### src/rtl/bk_limb_chain_adder_pkg.sv
// Shared constants and state encoding for the limb-chained Brent-Kung add/sub engine.
package bk_limb_chain_adder_pkg;
    localparam int BK_W = 16;

    typedef enum logic {
        ST_FIRST = 1'b0,
        ST_CHAIN = 1'b1
    } state_e;
endpackage

### src/rtl/bk_limb_chain_adder_bk_adder.sv
// 16-bit Brent-Kung parallel-prefix adder, purely combinational.
module BK_Adder
    import bk_limb_chain_adder_pkg::*;
(
    output logic [BK_W-1:0] s,
    output logic            cout,
    input  logic [BK_W-1:0] a,
    input  logic [BK_W-1:0] b,
    input  logic            cin
);
    logic [BK_W-1:0] g, p, gg, pp, c;

    always_comb begin
        g  = a & b;
        p  = a ^ b;
        gg = g;
        pp = p;
        // Fold cin into bit 0 so every group generate already includes it.
        gg[0] = g[0] | (p[0] & cin);
        // Up-sweep: build power-of-two group terms.
        for (int l = 0; l < 4; l++) begin
            for (int i = (2 << l) - 1; i < BK_W; i += (2 << l)) begin
                gg[i] = gg[i] | (pp[i] & gg[i - (1 << l)]);
                pp[i] = pp[i] & pp[i - (1 << l)];
            end
        end
        // Down-sweep: fill in the remaining prefix positions.
        for (int l = 2; l >= 0; l--) begin
            for (int i = (3 << l) - 1; i < BK_W; i += (2 << l)) begin
                gg[i] = gg[i] | (pp[i] & gg[i - (1 << l)]);
                pp[i] = pp[i] & pp[i - (1 << l)];
            end
        end
        c    = {gg[BK_W-2:0], cin};
        s    = p ^ c;
        cout = gg[BK_W-1];
    end
endmodule

### src/rtl/bk_limb_chain_adder.sv
// Streams multi-limb add/sub through one BK_Adder, chaining the carry between limbs.
module bk_limb_chain_adder
    import bk_limb_chain_adder_pkg::*;
#(
    parameter int LIMB_W    = 16,
    parameter int MAX_LIMBS = 4,
    parameter int IDX_W     = 2
) (
    input  logic              clk,
    input  logic              rst,
    input  logic              in_valid,
    output logic              in_ready,
    input  logic [LIMB_W-1:0] in_a,
    input  logic [LIMB_W-1:0] in_b,
    input  logic              in_cin,
    input  logic              in_sub,
    input  logic              in_last,
    output logic              out_valid,
    input  logic              out_ready,
    output logic [LIMB_W-1:0] out_s,
    output logic [IDX_W-1:0]  out_idx,
    output logic              out_last,
    output logic              out_carry,
    output logic              err_len
);
    if (LIMB_W != BK_W) begin : g_bad_width
        $error("LIMB_W must equal the BK_Adder width (16)");
    end

    state_e            state_q, state_d;
    logic              carry_q, carry_d, sub_q, sub_d;
    logic [IDX_W-1:0]  cnt_q, cnt_d;
    logic              vld_q, vld_d, last_q, last_d, oc_q, oc_d, err_q, err_d;
    logic [LIMB_W-1:0] s_q, s_d;
    logic [IDX_W-1:0]  idx_q, idx_d;

    logic              first, sub, cin, accept, overrun, end_op, cout;
    logic [LIMB_W-1:0] b_eff, sum;

    assign first    = (state_q == ST_FIRST);
    assign sub      = first ? in_sub : sub_q;
    assign cin      = first ? (in_sub | in_cin) : carry_q;
    assign b_eff    = sub ? ~in_b : in_b;
    assign in_ready = !vld_q || out_ready;
    assign accept   = in_valid && in_ready;
    assign overrun  = (cnt_q == IDX_W'(MAX_LIMBS - 1)) && !in_last;
    assign end_op   = in_last || overrun;

    BK_Adder u_add (
        .s    (sum),
        .cout (cout),
        .a    (in_a),
        .b    (b_eff),
        .cin  (cin)
    );

    always_comb begin
        state_d = state_q;
        carry_d = carry_q;
        sub_d   = sub_q;
        cnt_d   = cnt_q;
        vld_d   = vld_q;
        s_d     = s_q;
        idx_d   = idx_q;
        last_d  = last_q;
        oc_d    = oc_q;
        err_d   = err_q;
        if (accept) begin
            vld_d   = 1'b1;
            s_d     = sum;
            idx_d   = cnt_q;
            last_d  = end_op;
            oc_d    = end_op ? cout : 1'b0;
            carry_d = cout;
            sub_d   = sub;
            if (overrun) err_d = 1'b1;
            if (end_op) begin
                state_d = ST_FIRST;
                cnt_d   = '0;
            end else begin
                state_d = ST_CHAIN;
                cnt_d   = cnt_q + 1'b1;
            end
        end else if (out_ready) begin
            vld_d = 1'b0;
        end
    end

    always_ff @(posedge clk) begin
        if (rst) begin
            state_q <= ST_FIRST;
            carry_q <= 1'b0;
            sub_q   <= 1'b0;
            cnt_q   <= '0;
            vld_q   <= 1'b0;
            s_q     <= '0;
            idx_q   <= '0;
            last_q  <= 1'b0;
            oc_q    <= 1'b0;
            err_q   <= 1'b0;
        end else begin
            state_q <= state_d;
            carry_q <= carry_d;
            sub_q   <= sub_d;
            cnt_q   <= cnt_d;
            vld_q   <= vld_d;
            s_q     <= s_d;
            idx_q   <= idx_d;
            last_q  <= last_d;
            oc_q    <= oc_d;
            err_q   <= err_d;
        end
    end

    assign out_valid = vld_q;
    assign out_s     = s_q;
    assign out_idx   = idx_q;
    assign out_last  = last_q;
    assign out_carry = oc_q;
    assign err_len   = err_q;
endmodule

### config.mk
export PLATFORM = asap7
export DESIGN_NAME = bk_limb_chain_adder
export DESIGN_NICKNAME = d
export VERILOG_FILES = /design/src/rtl/bk_limb_chain_adder_pkg.sv /design/src/rtl/bk_limb_chain_adder_bk_adder.sv /design/src/rtl/bk_limb_chain_adder.sv
export SDC_FILE = /design/constraint.sdc
export NUM_CORES = 1
export LEC_CHECK = 0
export BUFFER_PORTS_ARGS = -buffer_cell BUFx2_ASAP7_75t_R
export CORE_UTILIZATION = 50
export CORNER = BC
export CTS_BUF_LIST = BUFx8_ASAP7_75t_R
export CTS_CLUSTER_SIZE = 28
export DETAILED_ROUTE_END_ITERATION = 10
export GPL_TIMING_DRIVEN = 0
export PLACE_DENSITY = 0.77
export SYNTH_ARGS = -nofsm -noshare
export SYNTH_HDL_FRONTEND = slang
export SYNTH_HIERARCHICAL = 1
export SYNTH_MINIMUM_KEEP_SIZE = 0
export SYNTH_SLANG_ARGS = --single-unit
### constraint.sdc
# times in ps, capacitances in fF
create_clock -name clk -period 970 [get_ports clk]
set_input_delay 145.5 -clock clk [delete_from_list [all_inputs] [get_ports clk]]
set_output_delay 145.5 -clock clk [all_outputs]
set_load 0.5 [all_outputs]
==> After elaboration in Yosys (flattened, before gate mapping) <==
Index checks and enable logic that the tools add are counted.
{ "op_classes": {"addsub": 1, "eq_ne": 1, "mux": 8, "n_bitwise": 70, "n_reduce_logical": 8} }
{ "ops": {"columns": ["operator", "count"], "rows": [
  ["bitwise AND 1 bit", 38],
  ["XOR 16 bit", 2],
  ["bitwise OR 1 bit", 28],
  ["bitwise AND 16 bit", 1],
  ["2-to-1 mux 16 bit", 1],
  ["inverter 16 bit", 1],
  ["2-to-1 mux 1 bit", 6],
  ["adder 2 x 1 -> 2 bit, second input constant", 1],
  ["== test 2 bit, second input constant", 1],
  ["logical AND 1 bit", 2],
  ["zero test 1 bit", 2],
  ["logical OR 1 bit", 2],
  ["2-to-1 mux 2 bit", 1],
  ["AND reduction 2 bit", 1],
  ["nonzero test 2 bit", 1]
]} }
{ "word_totals": {"reg_bits": 27, "input_bits": 39, "out_inout_bits": 23, "elab_cells": 98} }

==> Depth between registers and ports, before layout <==
{ "depth": {"word_depth": 18, "ltp_mapped": 17, "depth_no_buf": 16} }

==> Hierarchy <==
The synthesis kept the hierarchy.
{ "by_module_without_submodules": {"columns": ["module", "n_inst", "cells_per_inst", "area_per_inst_um2", "seq_area_each_um2"], "rows": [
  ["bk_limb_chain_adder", 1, 145, 19.275, 7.873],
  ["BK_Adder", 1, 85, 9.842, 0.000]
]} }

==> Worst setup path after synthesis <==
OpenSTA, ideal clock, no wires.
{ "synth_timing": {"path_kind": "input port to flip-flop", "from": "input in_sub", "to": "register s_q[13] (netlist: out_s[13])", "setup_ps": 15.2, "arrival_ps": 441.2, "required_ps": 954.8, "slack_ps": 513.6, "cell_stages": 17, "n_path_buf": 1, "cell_sequence": "NAND2x1 -> OA21x2 -> BUFx6f -> XNOR2x2 -> FAx1 -> INVx1 -> FAx1 -> INVx1 -> MAJx2 -> OA21x2 -> OR2x2 -> AO32x1 -> INVx1 -> FAx1 -> XOR2x2 -> OR2x2 -> OA211x2"} }
{ "synth_between": {"elab_chain_len": 16, "elab_cells_between_ends": 40, "classes_between": "3 x mux; 37 x bitwise"} }
{ "synth_rtl": {"columns": ["item", "line", "text"], "rows": [
  ["start, declared", "bk_limb_chain_adder.sv:16", "input logic in_sub,"],
  ["2-to-1 mux 1 bit (*)", "bk_limb_chain_adder.sv:41", "assign sub = first ? in_sub : sub_q;"],
  ["2-to-1 mux 16 bit (*)", "bk_limb_chain_adder.sv:43", "assign b_eff = sub ? ~in_b : in_b;"],
  ["net b_eff[0]", "bk_limb_chain_adder.sv:38", "logic [LIMB_W-1:0] b_eff, sum;"],
  ["XOR 16 bit", "bk_limb_chain_adder_bk_adder.sv:15", "p = a ^ b;"],
  ["bitwise AND 1 bit", "bk_limb_chain_adder_bk_adder.sv:19", "gg[0] = g[0] | (p[0] & cin);"],
  ["bitwise OR 1 bit (*)", "bk_limb_chain_adder_bk_adder.sv:19", null],
  ["bitwise AND 1 bit (*)", "bk_limb_chain_adder_bk_adder.sv:23", "gg[i] = gg[i] | (pp[i] & gg[i - (1 << l)]);"],
  ["bitwise OR 1 bit (*)", "bk_limb_chain_adder_bk_adder.sv:23", null],
  ["[... 2 more ...]", null, null],
  ["bitwise AND 1 bit (*)", "bk_limb_chain_adder_bk_adder.sv:23", null],
  ["bitwise OR 1 bit (*)", "bk_limb_chain_adder_bk_adder.sv:23", null],
  ["bitwise AND 1 bit (*)", "bk_limb_chain_adder_bk_adder.sv:30", "gg[i] = gg[i] | (pp[i] & gg[i - (1 << l)]);"],
  ["bitwise OR 1 bit (*)", "bk_limb_chain_adder_bk_adder.sv:30", null],
  ["bitwise AND 1 bit (*)", "bk_limb_chain_adder_bk_adder.sv:30", null],
  ["bitwise OR 1 bit (*)", "bk_limb_chain_adder_bk_adder.sv:30", null],
  ["XOR 16 bit (*)", "bk_limb_chain_adder_bk_adder.sv:35", "s = p ^ c;"],
  ["net sum[13]", "bk_limb_chain_adder.sv:38", null],
  ["end signal, assigned", "bk_limb_chain_adder.sv:96", "s_q <= '0;"],
  ["end signal, assigned", "bk_limb_chain_adder.sv:107", "s_q <= s_d;"],
  ["end, declared", "bk_limb_chain_adder.sv:34", "logic [LIMB_W-1:0] s_q, s_d;"]
]} }
Mark *: on every way through the listed nets, which the timed path passes. The rest lies on a longest branch.
A chain may end at the register's enable or synchronous reset.

==> Worst setup path after layout <==
Same ends and word-level chain as after synthesis.

==> flow_metrics.tcl <==
set metrics [dict create \
    status "finished, final reports clean" \
    final_common_cell "BUFx2" \
    cts_root_buf "BUFx8" \
    hold_viol 0 \
    numCtsBuffers 3 \
    finalNonFillerCells 348 \
    reg2reg_from "state_q$_SDFFE_PP0P_" \
    crit_type "in -> reg" \
    maxSlewViolCount 0 \
    swShare 0.293 \
    finalHoldWorstSlack_ps 46.5 \
    drt_iter0_markers 47 \
    regArea_um2 7.87 \
    setup_ws_ps 526 \
    track_usage 0.0709 \
    hold_buffers 0 \
    critPathSlowestCell "XNOR2x2" \
    p_int_uw 108 \
    grt_max_degree 18 \
    layout.nets 343 \
    die_w_um 9.63 \
    vias 1984 \
    comb_power_share 0.477 \
    boundaryPins 62 \
    worstPathMaxFanout 8 \
    gp_congestion 0.517 \
    worstMarginPinSlew_ps 50.6 \
    ir_drop_uv 1190 \
    syn_area_per_cell_um2 0.127 \
    fin_util 0.648 \
    power_switching_uw 44.7 \
    synth-seq-area-share 0.270 \
    cts.sinks 27 \
    clk_pin_slew_worst_paths_ps 15 \
    viasPerCell 5.70 \
    initial_utilization 0.528 \
    start_kind "input pin" \
    fp.dieArea_um2 92.8 \
    synthCells 230 \
    multi_input_area_um2 18.2 \
    port_buffers 60 \
    dp_slack_ps 484 \
    ctsResizeCount 0 \
    yosysWarningCount 33 \
    ff2ff_path_depth 17 \
    cp.required_ps 998 \
    leakagePower_nw 25.0 \
    power_uw 152 \
    first_pass_iters 4 \
    area_growth_pct 22.6 \
    final_cell_mix "BUFx2 (64), INVx1 (49), DFFHQNx1 (27), OA211x2 (24), XNOR2x2 (22)" \
    fin_crit_sh 0.458 \
    max_freq_mhz 2250 \
    final_area_um2 35.7 \
    layout-drive-gt1-share 0.622 \
    crit_chain "BUFx2 > NAND2x1 > OA21x2 > BUFx6f > XNOR2x2 > FAx1 > INVx1 > FAx1 > INVx1 > MAJx2 > OA21x2 > OR2x2 > AO32x1 > INVx1 > FAx1 > XOR2x2 > OR2x2 > OA211x2" \
    grt_pass1_vias 2055 \
    worstSkewPairLatency_ps 36 \
    sequentialPowerShare 0.326 \
    max_stage_delay_ps 28 \
    drc 0 \
    period_needed_ps 444 \
    hp-class "reg -> reg" \
    hold_start "err_len$_SDFFE_PP0P_" \
    placed_cell_area_um2 35.1 \
    diodes 0 \
    core_area_um2 55.1 \
    power_frac_clock 0.197 \
    min_path_cells 2 \
    chipHeight_um 9.63 \
    setup_viol 0 \
    synth_area_leader_cell "DFFHQNx1" \
    clock_path_buffers 2 \
    end_kind "flip-flop" \
    antenna_left 0 \
    syn-num-nets 278 \
    skew_ps 1.74 \
    hpwlAfterDp_um 427 \
    ys_types 30 \
    postCtsSetupRepairBufs 0 \
    syn_area_um2 29.1 \
    maxCapViolCount 0 \
    drt_wl_total_um 488 \
    cp.arrival_ps 472 \
    setup_tns_ps 0 \
    globalRouteOverflowTotal 0 \
    cts.htree.levels 1 \
    rsz0062_at_grt "no" \
    grt_pass1_wl_um 834 \
    p_per_area_nw_per_um2 4270 \
    synth_top_area_frac 0.270 \
    ys_seq_elements 27 \
    wl_per_cell_um 1.40 \
    synthTopCellsByArea "DFFHQNx1 (27%), XNOR2x2 (12%), OA211x2 (9.6%)" \
    critPathLaunch "in_sub" \
    relSlewSlack 0.842 \
    row_count 27 \
    dp_cells 344 \
    fillers 326 \
    cts_tree "built" \
]
## sequential cells by signal, summed over array words and instances (netlist names)
signal     count
sub_q          1
out_carry      1
carry_q        1
cnt_q          2
state_q        1
out_idx        2
out_s         16
err_len        1
out_valid      1
out_last       1
## final timing paths
path	endpoint	slack, ps
worst min-delay path	err_len$_SDFFE_PP0P_	47
worst max register to register	out_s[13]$_SDFFE_PP0P_	598
worst min register to register	err_len$_SDFFE_PP0P_	47
worst max-delay path	out_s[13]$_SDFFE_PP0P_	526
## final cells by class
class,instances,area share
Sequential cell,27,0.220
Timing Repair Buffer,60,0.122
Buffer,9,0.0253
Tap cell,54,0.0441
Clock buffer,3,0.0147
Multi-Input combinational cell,145,0.510
Clock inverter,1,0.00327
Inverter,49,0.0600
## synth_stat cells
| master | count |
|---|---|
| BUFx3 | 2 |
| OAI21x1 | 2 |
| AND2x4 | 2 |
| AO32x1 | 1 |
| BUFx2 | 4 |
| BUFx6f | 3 |
| INVx1 | 49 |
| DFFHQNx1 | 27 |
| OR4x1 | 1 |
| AOI211x1 | 1 |
| OR5x1 | 2 |
| NAND2x1 | 6 |
| OA211x2 | 24 |
| XOR2x2 | 12 |
| OR3x1 | 3 |
| OR3x2 | 1 |
| AND3x2 | 1 |
| MAJx2 | 7 |
| XNOR2x2 | 22 |
| AND3x1 | 3 |
| AO33x2 | 1 |
| AO21x1 | 1 |
| AOI21x1 | 4 |
| OR2x4 | 5 |
| AND2x2 | 9 |
| OA31x2 | 1 |
| OA21x2 | 9 |
| NOR2x1 | 2 |
| FAx1 | 9 |
| OR2x2 | 16 |
## kinds of logic (layout without fill, tap and decap cells)
| group | Yosys count | in the layout | synth area share |
|---|---|---|---|
| AOI/OAI and AO/OA | 44 | 44 | 0.177 |
| adders and majority gates | 16 | 16 | 0.0946 |
| buffers and inverters | 58 | 122 | 0.105 |
| xor gates and xnor gates | 34 | 34 | 0.187 |
| DFF | 27 | 27 | 0.270 |
| and+or+nand+nor | 51 | 51 | 0.166 |
## routing by layer
metal  global-route usage  wire (µm)
M2                  0.143        177
M3                  0.143        234
M4                 0.0240         43
M5                 0.0360         33
M6                      0          0
M7                      0          0
## power by group through the flow
stage | Combinational, mW | Sequential [mW] | Clock, mW
detailed placement | 0.0732 | 0.0511 | 0
finish | 0.0727 | 0.0498 | 0.0300
global route | 0.0761 | 0.0500 | 0.0313
floorplan | 0.0607 | 0.0510 | 0
CTS | 0.0733 | 0.0498 | 0.0303
global placement | 0.0726 | 0.0511 | 0
## critical path, delay by kind of cell
kind	cells	cell delay [ps]
buf+inv	5	60
simple gates	3	43
compound gates	4	83
xor+xnor	2	55
fa+ha+maj	4	82
Note: power is estimated with default switching activity, not from simulation.
